**config.mk**
```make
export PLATFORM = asap7
export DESIGN_NAME = spi_s2p_rx
export DESIGN_NICKNAME = d
export VERILOG_FILES = /design/src/rtl/spi_rx_pkg.sv /design/src/rtl/spi_in_sync.sv /design/src/rtl/spi_s2p_rx.sv
export SDC_FILE = /design/constraint.sdc
export NUM_CORES = 1
export LEC_CHECK = 0
export BUFFER_PORTS_ARGS = -buffer_cell BUFx2_ASAP7_75t_R
export CAP_MARGIN = 20
export CORE_UTILIZATION = 35
export CORNER = BC
export CTS_CLUSTER_SIZE = 24
export DETAILED_ROUTE_END_ITERATION = 7
export HOLD_SLACK_MARGIN = 12.0
export SLEW_MARGIN = 20
export SYNTH_ARGS = -nofsm -noshare
export SYNTH_HDL_FRONTEND = slang
export SYNTH_SLANG_ARGS = --single-unit
export TNS_END_PERCENT = 50
```
**constraint.sdc**
```tcl
# times in ps, capacitances in fF
create_clock -name clk -period 224 [get_ports clk]
set_input_delay 44.8 -clock clk [delete_from_list [all_inputs] [get_ports clk]]
set_output_delay 44.8 -clock clk [all_outputs]
set_load 10 [all_outputs]
```
**src/rtl/spi_rx_pkg.sv**
```systemverilog
// Shared constants, frame field offsets and FSM state type for the SPI serial-to-parallel receiver.
package spi_rx_pkg;

    localparam int FRAME_W  = 16;
    localparam int DATA_W   = 14;
    localparam int CH_W     = 2;
    localparam int NUM_CH   = 1 << CH_W;
    localparam int CNT_W    = $clog2(FRAME_W);

    localparam int CH_MSB   = 15;
    localparam int CH_LSB   = 14;
    localparam int DATA_MSB = 13;

    typedef enum logic [1:0] {
        ARM,
        IDLE,
        SHIFT
    } rx_state_e;

endpackage

```
**src/rtl/spi_in_sync.sv**
```systemverilog
// Multi-flop synchronizer for one asynchronous SPI pin, with optional rising-edge strobe.
module spi_in_sync #(
    parameter int STAGES  = 2,
    parameter bit RISE_EN = 1'b1
) (
    input  logic clk,
    input  logic rstn,
    input  logic d,
    output logic q,
    output logic rise
);

    logic [STAGES-1:0] sync_q;
    logic [STAGES-1:0] sync_d;
    logic              last_q;
    logic              last_d;

    always_comb begin
        sync_d = {sync_q[STAGES-2:0], d};
        last_d = sync_q[STAGES-1];
    end

    always_ff @(posedge clk or negedge rstn) begin
        if (!rstn) begin
            sync_q <= '0;
            last_q <= 1'b0;
        end else begin
            sync_q <= sync_d;
            last_q <= last_d;
        end
    end

    assign q    = sync_q[STAGES-1];
    assign rise = RISE_EN ? (sync_q[STAGES-1] & ~last_q) : 1'b0;

endmodule

```
**src/rtl/spi_s2p_rx.sv**
```systemverilog
// SPI mode-0 slave receiver: oversampled, MSB-first {ch, delay} frames out as a one-clk strobe.
// Optional per-channel delay registers are built when SPI_CH_REG_EN is defined.
module spi_s2p_rx
    import spi_rx_pkg::*;
#(
    parameter int SYNC_STAGES = 2
) (
    input  logic                     clk,
    input  logic                     rstn,
    input  logic                     sck,
    input  logic                     cs,
    input  logic                     mosi,
    output logic [DATA_W-1:0]        rx_data,
    output logic [CH_W-1:0]          rx_ch,
    output logic                     rx_valid,
    output logic                     frame_err,
    output logic                     busy
`ifdef SPI_CH_REG_EN
    ,
    output logic [NUM_CH*DATA_W-1:0] ch_delay
`endif
);

    logic sck_s, sck_rise;
    logic cs_s, cs_rise_unused;
    logic mosi_s, mosi_rise_unused;

    // Equal synchronizer depth keeps mosi aligned with the sck edge that samples it.
    spi_in_sync #(.STAGES(SYNC_STAGES), .RISE_EN(1'b1)) u_sync_sck (
        .clk(clk), .rstn(rstn), .d(sck), .q(sck_s), .rise(sck_rise)
    );
    spi_in_sync #(.STAGES(SYNC_STAGES), .RISE_EN(1'b0)) u_sync_cs (
        .clk(clk), .rstn(rstn), .d(cs), .q(cs_s), .rise(cs_rise_unused)
    );
    spi_in_sync #(.STAGES(SYNC_STAGES), .RISE_EN(1'b0)) u_sync_mosi (
        .clk(clk), .rstn(rstn), .d(mosi), .q(mosi_s), .rise(mosi_rise_unused)
    );

    rx_state_e          state_q, state_d;
    logic [FRAME_W-1:0] shreg_q, shreg_d;
    logic [CNT_W-1:0]   bit_cnt_q, bit_cnt_d;
    logic [DATA_W-1:0]  rx_data_q, rx_data_d;
    logic [CH_W-1:0]    rx_ch_q, rx_ch_d;
    logic               rx_valid_q, rx_valid_d;
    logic               frame_err_q, frame_err_d;
    logic               busy_q, busy_d;

    always_comb begin
        state_d     = state_q;
        shreg_d     = shreg_q;
        bit_cnt_d   = bit_cnt_q;
        rx_data_d   = rx_data_q;
        rx_ch_d     = rx_ch_q;
        rx_valid_d  = 1'b0;
        frame_err_d = 1'b0;

        case (state_q)
            ARM: begin
                if (cs_s) state_d = IDLE;
            end
            IDLE: begin
                if (!cs_s) begin
                    state_d   = SHIFT;
                    bit_cnt_d = '0;
                    shreg_d   = '0;
                end
            end
            SHIFT: begin
                if (sck_rise) begin
                    shreg_d   = {shreg_q[FRAME_W-2:0], mosi_s};
                    bit_cnt_d = bit_cnt_q + 1'b1;
                    if (bit_cnt_q == CNT_W'(FRAME_W - 1)) begin
                        rx_valid_d = 1'b1;
                        rx_ch_d    = shreg_d[CH_MSB:CH_LSB];
                        rx_data_d  = shreg_d[DATA_MSB:0];
                    end
                end
                // A final bit arriving with cs release wraps the count to 0, so it is not an error.
                if (cs_s) begin
                    state_d     = IDLE;
                    frame_err_d = (bit_cnt_d != '0);
                    bit_cnt_d   = '0;
                    shreg_d     = '0;
                end
            end
            default: state_d = ARM;
        endcase

        busy_d = (state_d == SHIFT);
    end

    always_ff @(posedge clk or negedge rstn) begin
        if (!rstn) begin
            state_q     <= ARM;
            shreg_q     <= '0;
            bit_cnt_q   <= '0;
            rx_data_q   <= '0;
            rx_ch_q     <= '0;
            rx_valid_q  <= 1'b0;
            frame_err_q <= 1'b0;
            busy_q      <= 1'b0;
        end else begin
            state_q     <= state_d;
            shreg_q     <= shreg_d;
            bit_cnt_q   <= bit_cnt_d;
            rx_data_q   <= rx_data_d;
            rx_ch_q     <= rx_ch_d;
            rx_valid_q  <= rx_valid_d;
            frame_err_q <= frame_err_d;
            busy_q      <= busy_d;
        end
    end

    assign rx_data   = rx_data_q;
    assign rx_ch     = rx_ch_q;
    assign rx_valid  = rx_valid_q;
    assign frame_err = frame_err_q;
    assign busy      = busy_q;

`ifdef SPI_CH_REG_EN
    logic [DATA_W-1:0] ch_reg_q [NUM_CH];
    logic [DATA_W-1:0] ch_reg_d [NUM_CH];

    always_comb begin
        ch_reg_d = ch_reg_q;
        if (rx_valid_q) ch_reg_d[rx_ch_q] = rx_data_q;
    end

    always_ff @(posedge clk or negedge rstn) begin
        if (!rstn) begin
            for (int i = 0; i < NUM_CH; i++) ch_reg_q[i] <= '0;
        end else begin
            ch_reg_q <= ch_reg_d;
        end
    end

    always_comb begin
        ch_delay = '0;
        for (int i = 0; i < NUM_CH; i++) ch_delay[i*DATA_W +: DATA_W] = ch_reg_q[i];
    end
`endif

endmodule
```
==> results of run 1 <==
==> Yosys cell counts, types with 2 or more instances <==
cell type / n
OA21x2: 19
DFFASRHQNx1: 46
BUFx6f: 3
INVx1: 26
INVx2: 3
AOI21x1: 31
OR2x2: 15
AND3x1: 4
AND2x2: 2
NAND2x1: 3
OR3x2: 2
AND4x1: 3
BUFx2: 3
OR3x1: 4
BUFx3: 5
OA211x2: 16
OAI21x1: 3
==> cells by family after synthesis <==
group	after synthesis	share of synthesized area, %
other	1	0.1380
AOI/OAI and AO/OA	72	25.67
and+or+nand+nor	36	10.49
buffers and inverters	42	8.694
DFF	46	55.01
==> final cells by class <==
type / count / area (um^2) / share of cell area, %
sequential: 46 / 17.44 / 46.77
multi-input combinational: 108 / 11.46 / 30.74
timing repair buffer: 32 / 2.377 / 6.375
tie: 46 / 2.012 / 5.397
tap: 68 / 1.983 / 5.319
inverter: 30 / 1.400 / 3.754
clock buffer: 5 / 0.3645 / 0.9777
clock inverter: 3 / 0.2479 / 0.6648
==> worst min path at each step <==
stage	from	end	cells after the start
finish	mosi	u_sync_mosi.sync_q[0]$_DFF_PN0_	3
global route	mosi	u_sync_mosi.sync_q[0]$_DFF_PN0_	3
CTS	sck	u_sync_sck.sync_q[0]$_DFF_PN0_	3
detailed placement	u_sync_mosi.sync_q[0]$_DFF_PN0_	u_sync_mosi.sync_q[1]$_DFF_PN0_	1
global placement	u_sync_cs.sync_q[0]$_DFF_PN0_	u_sync_cs.sync_q[1]$_DFF_PN0_	1
floorplan	rstn	bit_cnt_q[0]$_DFFE_PN0P_	0
==> sequential cells by signal, indices dropped and copies added (netlist names) <==
register / cells
busy: 1
u_sync_cs.sync_q: 2
u_sync_mosi.sync_q: 2
bit_cnt_q: 4
rx_ch: 2
u_sync_sck.sync_q: 2
rx_valid: 1
frame_err: 1
rx_data: 14
u_sync_sck.last_q: 1
state_q: 1
shreg_q: 15
==> power by group through the flow <==
| stage | Combinational, mW | Sequential (mW) | Clock, mW |
|---|---|---|---|
| final | 0.103 | 0.281 | 0.150 |
| after global routing | 0.109 | 0.284 | 0.161 |
| after CTS | 0.104 | 0.281 | 0.153 |
| after detailed placement | 0.101 | 0.288 | 0 |
| after global placement | 0.100 | 0.288 | 0 |
| after floorplan | 0.0929 | 0.283 | 0 |
==> cells in the final DEF, fill, tap and decap left out, drive strengths merged <==
master,n
NAND2,3
OA211,16
OA21,19
AO21,1
NOR2,1
OR5,1
AOI21,31
OR2,15
AO221,1
TIEHI,46
AND4,3
OR4,1
AO22,1
AND2,2
AND3,4
DFFASRHQN,46
OR3,6
OAI21,3
INV,33
BUF,37
==> per-layer routing <==
layer	wire length [um]	part of all wire, %	track usage (%)
M2	211	41	11.11
M3	254	49	10.17
M4	39	7.5	1.733
M7	0	0	0
M5	14	2.7	1.546
M6	0	0	0
==> tightest hold or removal path, cell delays in order <==
cell and delay [ps]:
BUFx2 10, BUFx2 12, BUFx2 12
==> reports/qor.yml, run 1 <==
logic_synthesis:
  ys_ff_latch: 46
  dominantRegCellSynth: "DFFASRHQNx1"
  yosys-top-cells-area: "DFFASRHQNx1 (55%), AOI21x1 (11%), OA21x2 (6.1%)"
  synth_warnings: 1
  yosys.area.top_type_share_pct: 55.01
  avgSynthCellArea_um2: 0.1609
  syn_inst: 197
  yosysTopAreaCell: "DFFASRHQNx1"
  seq_area_frac_synth_pct: 55.01
  ys_types: 26
  netlist_area_um2: 31.70
  synthArstFlopShare_pct: 100.0
clock_network:
  clock_path_buffers: 2
  root_buffer: "BUFx2"
  cts_max_level: 2
  clk_pin_slew_ps: 33
  cts_tree: "done"
  post-cts-setup-buffers: 0
  ctsResizeCount: 0
  clk_latency_ps: 43
  cts.sinks: 46
  hold_buffers: 6
  numCtsBuffers: 5
drt:
  drcViolationCount: 0
  routed_wirelength_um: 520
  vias: 2008
  drt_iter0_drc: 64
  dr.pass1.iters: 3
  viasPerCell: 5.941
  antenna_left: 0
  wl_per_cell_um: 1.538
final_layout:
  drive_gt1_share_pct: 36.67
  antenna_cells: 0
  finalNetCount: 274
  utilization_pct: 42.97
  area_growth_pct: 17.62
  final_cells: 338
  nFillCells: 468
  design_area_um2: 37.28
pwr:
  p_leak_nw: 15.98
  p_switching_mw: 0.1947
  seqPwrFrac_pct: 52.6
  power_density_mw_per_mm2: 14310
  p_int_mw: 0.3389
  switching_share_pct: 36.49
  combPwrFrac_pct: 19.3
  ir_drop_mv: 3.474
  power_mw: 0.5336
  p_clk_share_pct: 28.1
hold_path:
  hold_class: "primary input to register"
timing:
  tightest_slew_ps: 156.1
  period_share_pct: 87.66
  period_needed_ps: 196.4
  setup_viol: 0
  setup_slack_ps: 27.65
  slew_violations: 0
  tns_ps: 0
  fmax_mhz: 5093
  rsz0062_at_grt: "no"
  relSlewSlack_pct: 51.21
  fin_skew_ps: 5.094
  finalHoldViolations: 0
  whs_ps: 21.71
floorplanning:
  start_util_pct: 36.54
  coreArea_um2: 86.75
  die_h_um: 11.52
  pin_count: 24
  die-width_um: 11.52
  dieArea_um2: 132.6
  rows: 34
critical_path:
  worstSetupEndpoint: "shreg_q[0]$_DFFE_PN0P_"
  rrSetupSlack_ps: 28
  arrival_ps: 225
  slowest_delay_ps: 61
  path_max_fanout: 19
  worstRegToRegCells: 4
  slowest_stage: "DFFASRHQNx1"
  r2r_start: "busy$_DFF_PN0_"
  cp-startpoint: "busy$_DFF_PN0_"
  worst_setup_path_end_kind: "register"
  cp_top_family: "flip-flops"
  worstSetupPathType: "register to register"
  required_ps: 253
  r2r_end: "shreg_q[0]$_DFFE_PN0P_"
  critPathBufInv: 1
  crit_path_start_kind: "register"
  path_cells: "INVx4 > OR3x1 > OA211x2 > AOI21x1"
  cp.depth: 4
global_routing:
  grt_overflow: 0
  grt_first_pass_wirelength_um: 878
  grt_pass1_vias: 1897
  grt_max_degree: 47
  grt_usage_pct: 5.022
place:
  place_area_um2: 36.23
  pre_cts_slack_ps: 37.60
  place_congestion: 0.5150
  portBuffers: 23
  hpwlAfterDp_um: 340.6
  place_inst: 324
flow_run:
  max_cap_viol_count: 0
outcome:
  status: "finished, final reports clean"
Power figures use the tool's default switching activity.
==> inputs of run 2 (changes only) <==
--- a/config.mk
+++ b/config.mk
@@ -7,11 +7,12 @@
 export LEC_CHECK = 0
 export BUFFER_PORTS_ARGS = -buffer_cell BUFx2_ASAP7_75t_R
 export CAP_MARGIN = 20
-export CORE_UTILIZATION = 35
+export CORE_UTILIZATION = 50
 export CORNER = BC
 export CTS_CLUSTER_SIZE = 24
 export DETAILED_ROUTE_END_ITERATION = 7
 export HOLD_SLACK_MARGIN = 12.0
+export PLACE_DENSITY = 0.71
 export SLEW_MARGIN = 20
 export SYNTH_ARGS = -nofsm -noshare
 export SYNTH_HDL_FRONTEND = slang
==> reports/qor.yml, run 2 (synthesized netlist as in run 1, its figures left out) <==
outcome:
  status: "finished, final reports clean"  # unchanged
clock_network:
  clock_path_buffers: 2  # unchanged
  ctsResizeCount: 0  # unchanged
  numCtsBuffers: 5  # unchanged
  cts_tree: "done"  # unchanged
  clk_latency_ps: 40  # was 43 ps
  clk_pin_slew_ps: 30  # was 33 ps
  root_buffer: "BUFx2"  # unchanged
  post-cts-setup-buffers: 0  # unchanged
  cts.sinks: 46  # unchanged
  cts_max_level: 2  # unchanged
critical_path:
  worst_setup_path_end_kind: "register"  # unchanged
  path_max_fanout: 12  # was 19
  rrSetupSlack_ps: 26  # was 28 ps
  required_ps: 249  # was 253 ps
  worstRegToRegCells: 4  # unchanged
  r2r_end: "rx_data[1]$_DFFE_PN0P_"  # was shreg_q[0]$_DFFE_PN0P_
  arrival_ps: 223  # was 225 ps
  worstSetupPathType: "register to register"  # unchanged
  worstSetupEndpoint: "rx_data[1]$_DFFE_PN0P_"  # was shreg_q[0]$_DFFE_PN0P_
  crit_path_start_kind: "register"  # unchanged
  cp-startpoint: "bit_cnt_q[1]$_DFFE_PN0P_"  # was busy$_DFF_PN0_
  r2r_start: "bit_cnt_q[1]$_DFFE_PN0P_"  # was busy$_DFF_PN0_
timing:
  slew_violations: 0  # unchanged
  fin_skew_ps: 4.221  # was 5.094 ps
  period_share_pct: 88.28  # was 87.66%
  tightest_slew_ps: 159.4  # was 156.1 ps
  tns_ps: 0  # unchanged
  rsz0062_at_grt: "no"  # unchanged
  relSlewSlack_pct: 50.20  # was 51.21%
  fmax_mhz: 5057  # was 5093 MHz
  setup_viol: 0  # unchanged
  period_needed_ps: 197.7  # was 196.4 ps
  finalHoldViolations: 0  # unchanged
floorplanning:
  start_util_pct: 51.35  # was 36.54%
  pin_count: 24  # unchanged
  coreArea_um2: 61.73  # was 86.75 um^2
  rows: 29  # was 34
  die-width_um: 9.962  # was 11.52 um
  dieArea_um2: 99.24  # was 132.6 um^2
  die_h_um: 9.962  # was 11.52 um
drt:
  routed_wirelength_um: 518  # was 520 um
  antenna_left: 0  # unchanged
  viasPerCell: 6.097  # was 5.941
  drt_iter0_drc: 29  # was 64
  wl_per_cell_um: 1.570  # was 1.538 um
  drcViolationCount: 0  # unchanged
  dr.pass1.iters: 3  # unchanged
  vias: 2012  # was 2,008
place:
  place_congestion: 0.5156  # was 0.5150
  portBuffers: 23  # unchanged
  hpwlAfterDp_um: 361  # was 340.6 um
  place_inst: 316  # was 324
final_layout:
  top_register: "shreg_q"  # unchanged
  final_cells: 330  # was 338
  area_growth_pct: 18.35  # was 17.62%
  layout_common_cells: "DFFASRHQNx1 (46), TIEHIx1 (46), BUFx2 (35)"  # was DFFASRHQNx1 (46), TIEHIx1 (46), BUFx2 (34)
  antenna_cells: 0  # unchanged
  drive_gt1_share_pct: 37.13  # was 36.67%
  finalNetCount: 276  # was 274
  largest_reg_flops: 15  # unchanged
pwr:
  p_leak_nw: 16.64  # was 15.98 nW
  combPwrFrac_pct: 18.7  # was 19.3%
  p_int_mw: 0.3874  # was 0.3389 mW
  power_density_mw_per_mm2: 15150  # was 14,310 mW/mm^2
  ir_drop_mv: 3.358  # was 3.474 mV
  seqPwrFrac_pct: 49.3  # was 52.6%
  switching_share_pct: 31.85  # was 36.49%
  p_switching_mw: 0.1811  # was 0.1947 mW
  p_clk_share_pct: 32.0  # was 28.1%
hold_path:
  hold_class: "primary input to async pin"  # was primary input to register
global_routing:
  grt_usage_pct: 6.865  # was 5.022%
  grt_overflow: 0  # unchanged
  grt_first_pass_wirelength_um: 877  # was 878 um
  grt_pass1_vias: 1891  # was 1,897
  grt_max_degree: 47  # unchanged
flow_run:
  max_cap_viol_count: 0  # unchanged
==> run 2: cell types whose count changed in the layout (fill, tap and decap cells not counted) <==
cell    before  now
BUFx2       34   35
BUFx6f       0    2
INVx3        1    0
BUFx8        0    1
INVx4        3    1
BUFx12       0    1
==> run 2: repair_timing <==
| action | in CTS | in global routing |
|---|---|---|
| endpoints found under the setup margin | 0 | 0 |
| hold endpoints to repair | 3 | 0 |
| hold buffers | 6 | 0 |
==> run 2: area by class of cell <==
type                       count  area, um^2
multi-input combinational    108       11.46
tap                           58       1.691
clock buffer                   8      0.8456
tie                           46       2.012
timing repair buffer          34       2.668
fill                         355       24.22
sequential                    46       17.44
inverter                      30       1.400
==> run 2: routing by layer <==
| metal | GRT usage, % | part of all wire [%] | routed length (um) | vias to the layer above |
|---|---|---|---|---|
| M3 | 15.41 | 54 | 279 | 73 |
| M7 | 0 | 0 | 0 | - |
| M1 | - | - | - | 761 |
| M2 | 13.90 | 36 | 189 | 1163 |
| M6 | 0 | 0 | 0 | 0 |
| M4 | 2.095 | 6.9 | 36 | 15 |
| M5 | 1.757 | 2.3 | 12 | 0 |
==> run 2: power groups by stage <==
| stage | Combinational (mW) | Sequential, mW | Clock [mW] |
|---|---|---|---|
| after CTS | 0.106 | 0.281 | 0.185 |
| after floorplan | 0.0929 | 0.283 | 0 |
| after global placement | 0.103 | 0.287 | 0 |
| after global routing | 0.112 | 0.283 | 0.192 |
| after detailed placement | 0.104 | 0.288 | 0 |
| final | 0.106 | 0.280 | 0.182 |
==> run 2: stage by stage <==
stage / power, mW / setup WS, ps / util (%) / hold slack [ps] / area, um^2
global placement: 0.3905 / 37.37 / 58.69 / 31.14 / 36.23
CTS: 0.5724 / 28.27 / 60.77 / 23.10 / 37.51
floorplan: 0.3762 / 42.98 / - / 27.90 / 33.67
finish: 0.5685 / 26.26 / 60.77 / 21.36 / 37.51
global route: 0.5873 / 21.65 / 60.77 / 22.32 / 37.51
detailed placement: 0.3916 / 33.91 / 58.69 / 31.37 / 36.23
==> run 2: how the worst min path moves through the flow <==
stage / endpoint / start / cells past startpoint / slack (ps)
CTS: u_sync_cs.sync_q[0]$_DFF_PN0_ / cs / 3 / 23
detailed placement: u_sync_cs.sync_q[1]$_DFF_PN0_ / u_sync_cs.sync_q[0]$_DFF_PN0_ / 1 / 31
finish: rx_valid$_DFF_PN0_ / rstn / 1 / 21
global route: u_sync_cs.sync_q[0]$_DFF_PN0_ / cs / 3 / 22
global placement: u_sync_mosi.sync_q[1]$_DFF_PN0_ / u_sync_mosi.sync_q[0]$_DFF_PN0_ / 1 / 31
floorplan: bit_cnt_q[0]$_DFFE_PN0P_ / rstn / 0 / 28
==> run 2: critical path, stage by stage (launching register included) <==
cell and delay, ps:
DFFASRHQNx1 57, OR5x1 65, BUFx3 31, OA21x2 19, AOI21x1 9
==> inputs of run 3 (changes only) <==
==> constraint.sdc (replaced) <==
# times in ps, capacitances in fF
create_clock -name clk -period 224 [get_ports clk]
set_input_delay 33.6 -clock clk [delete_from_list [all_inputs] [get_ports clk]]
set_output_delay 33.6 -clock clk [all_outputs]
set_load 10 [all_outputs]
==> reports/qor.yml, run 3 (synthesized netlist as in run 1, its figures left out) <==
outcome:
  status: "finished, final reports clean"  # unchanged
clock_network:
  numCtsBuffers: 5  # unchanged
  root_buffer: "BUFx2"  # unchanged
  cts.sinks: 46  # unchanged
  cts_tree: "done"  # unchanged
  post-cts-setup-buffers: 0  # unchanged
  clk_pin_slew_ps: 30  # about the same
  clock_path_buffers: 2  # unchanged
  clk_latency_ps: 41  # was 40 ps
  cts_max_level: 2  # unchanged
floorplanning:
  die_h_um: 9.962  # unchanged
  pin_count: 24  # unchanged
  die-width_um: 9.962  # unchanged
  coreArea_um2: 61.73  # unchanged
  dieArea_um2: 99.24  # unchanged
  rows: 29  # unchanged
  start_util_pct: 51.35  # unchanged
drt:
  drcViolationCount: 0  # unchanged
  vias: 2033  # was 2,012
  drt_iter0_drc: 23  # was 29
  dr_wl_m4_um: 34  # was 36 um
  m3_length_um: 283  # was 279 um
  wl_per_cell_um: 1.568  # was 1.570 um
  dr.pass1.iters: 3  # unchanged
  antenna_left: 0  # unchanged
  viasPerCell: 6.105  # was 6.097
  drt-m2-wl_um: 192  # was 189 um
  routed_wirelength_um: 522  # was 518 um
final_layout:
  layout_common_cells: "DFFASRHQNx1 (46), TIEHIx1 (46), BUFx2 (38)"  # was DFFASRHQNx1 (46), TIEHIx1 (46), BUFx2 (35)
  top_register: "shreg_q"  # unchanged
  final_cells: 333  # was 330
  multiInputGateArea_um2: 11.46  # unchanged
  seqCellArea_um2: 17.44  # unchanged
  nFillCells: 350  # was 355
  largest_reg_flops: 15  # unchanged
  finalNetCount: 279  # was 276
  antenna_cells: 0  # unchanged
  utilization_pct: 61.12  # was 60.77%
  drive_gt1_share_pct: 37.82  # was 37.13%
  area_growth_pct: 19.04  # was 18.35%
global_routing:
  grt_max_degree: 47  # unchanged
  grt_overflow: 0  # unchanged
  grt_first_pass_wirelength_um: 879  # was 877 um
  grt_usage_pct: 6.879  # was 6.865%
  grt_pass1_vias: 1896  # was 1,891
critical_path:
  worst_setup_path_end_kind: "register"  # unchanged
  r2r_end: "rx_data[1]$_DFFE_PN0P_"  # unchanged
  critPathBufInv: 1  # unchanged
  cp-startpoint: "bit_cnt_q[1]$_DFFE_PN0P_"  # unchanged
  cp_top_family: "simple AND/OR/NAND/NOR gates"  # unchanged
  required_ps: 249  # about the same
  path_max_fanout: 12  # unchanged
  slowest_stage: "OR5x1"  # unchanged
  path_cells: "OR5x1 > BUFx3 > OA21x2 > AOI21x1"  # unchanged
  worstSetupPathType: "register to register"  # unchanged
  worstRegToRegCells: 4  # unchanged
  crit_path_start_kind: "register"  # unchanged
  rrSetupSlack_ps: 25  # was 26 ps
  arrival_ps: 224  # was 223 ps
  r2r_start: "bit_cnt_q[1]$_DFFE_PN0P_"  # unchanged
  slowest_delay_ps: 65  # about the same
timing:
  setup_viol: 0  # unchanged
  tightest_slew_ps: 159.7  # was 159.4 ps
  whs_ps: 10.21  # was 21.36 ps
  finalHoldViolations: 0  # unchanged
  fin_skew_ps: 4.866  # was 4.221 ps
  tns_ps: 0  # unchanged
  period_share_pct: 88.66  # was 88.28%
  relSlewSlack_pct: 50.10  # was 50.20%
  rsz0062_at_grt: "no"  # unchanged
  slew_violations: 0  # unchanged
  fmax_mhz: 5035  # was 5057 MHz
  period_needed_ps: 198.6  # was 197.7 ps
  setup_slack_ps: 25.40  # was 26.26 ps
place:
  place_congestion: 0.5156  # unchanged
  pre_cts_slack_ps: 33.91  # unchanged
  portBuffers: 23  # unchanged
  hpwlAfterDp_um: 361  # unchanged
  place_inst: 316  # unchanged
pwr:
  ir_drop_mv: 3.379  # was 3.358 mV
  p_leak_nw: 16.77  # was 16.64 nW
  power_density_mw_per_mm2: 15110  # was 15,150 mW/mm^2
flow_run:
  max_cap_viol_count: 0  # unchanged
hold_path:
  hold_class: "primary input to async pin"  # unchanged
## run 3: cell types whose count changed in the layout (fill, tap and decap cells not counted)
cell / previous run / this run
BUFx2: 35 / 38
## run 3: how the worst max path moves through the flow
stage	endpoint	slack [ps]	cells after the start
floorplan	bit_cnt_q[0]$_DFFE_PN0P_	43	6
global placement	rx_data[11]$_DFFE_PN0P_	37	4
detailed placement	rx_data[0]$_DFFE_PN0P_	34	4
CTS	rx_data[1]$_DFFE_PN0P_	28	4
global route	rx_data[1]$_DFFE_PN0P_	22	4
finish	rx_data[1]$_DFFE_PN0P_	25	4
## run 3: final cells by class
class	count	share of cell area [%]
Sequential cell	46	46.21
Multi-Input combinational cell	108	30.37
Timing Repair Buffer	37	7.651
Tie cell	46	5.332
Tap cell	58	4.482
Inverter	30	3.709
Clock buffer	8	2.241
## run 3: power by group
| group | internal (mW) | switching, mW |
|---|---|---|
| logic | 0.0502 | 0.0574 |
| registers | 0.252 | 0.0286 |
| clock network | 0.0863 | 0.0958 |
## run 3: layer usage
metal / up-vias / track usage, % / part of all wire [%]
M1: 767 / - / -
M2: 1184 / 13.86 / 37
M3: 67 / 15.48 / 54
M4: 15 / 2.136 / 6.5
M5: 0 / 1.757 / 2.3
M6: 0 / 0 / 0
M7: - / 0 / 0
## run 3: timing repair
item,CTS,global route
resized for setup,0,0
endpoints found under the hold margin,3,2
endpoints found under the setup margin,0,0
hold buffers,7,2
## run 3: through the flow
step           cell area (um^2)  power, mW
3_5_place_dp              36.23     0.3916
4_1_cts                   37.59     0.5728
6_report                  37.73     0.5701
2_1_floorplan             33.67     0.3762
3_3_place_gp              36.23     0.3905
5_1_grt                   37.73     0.5885
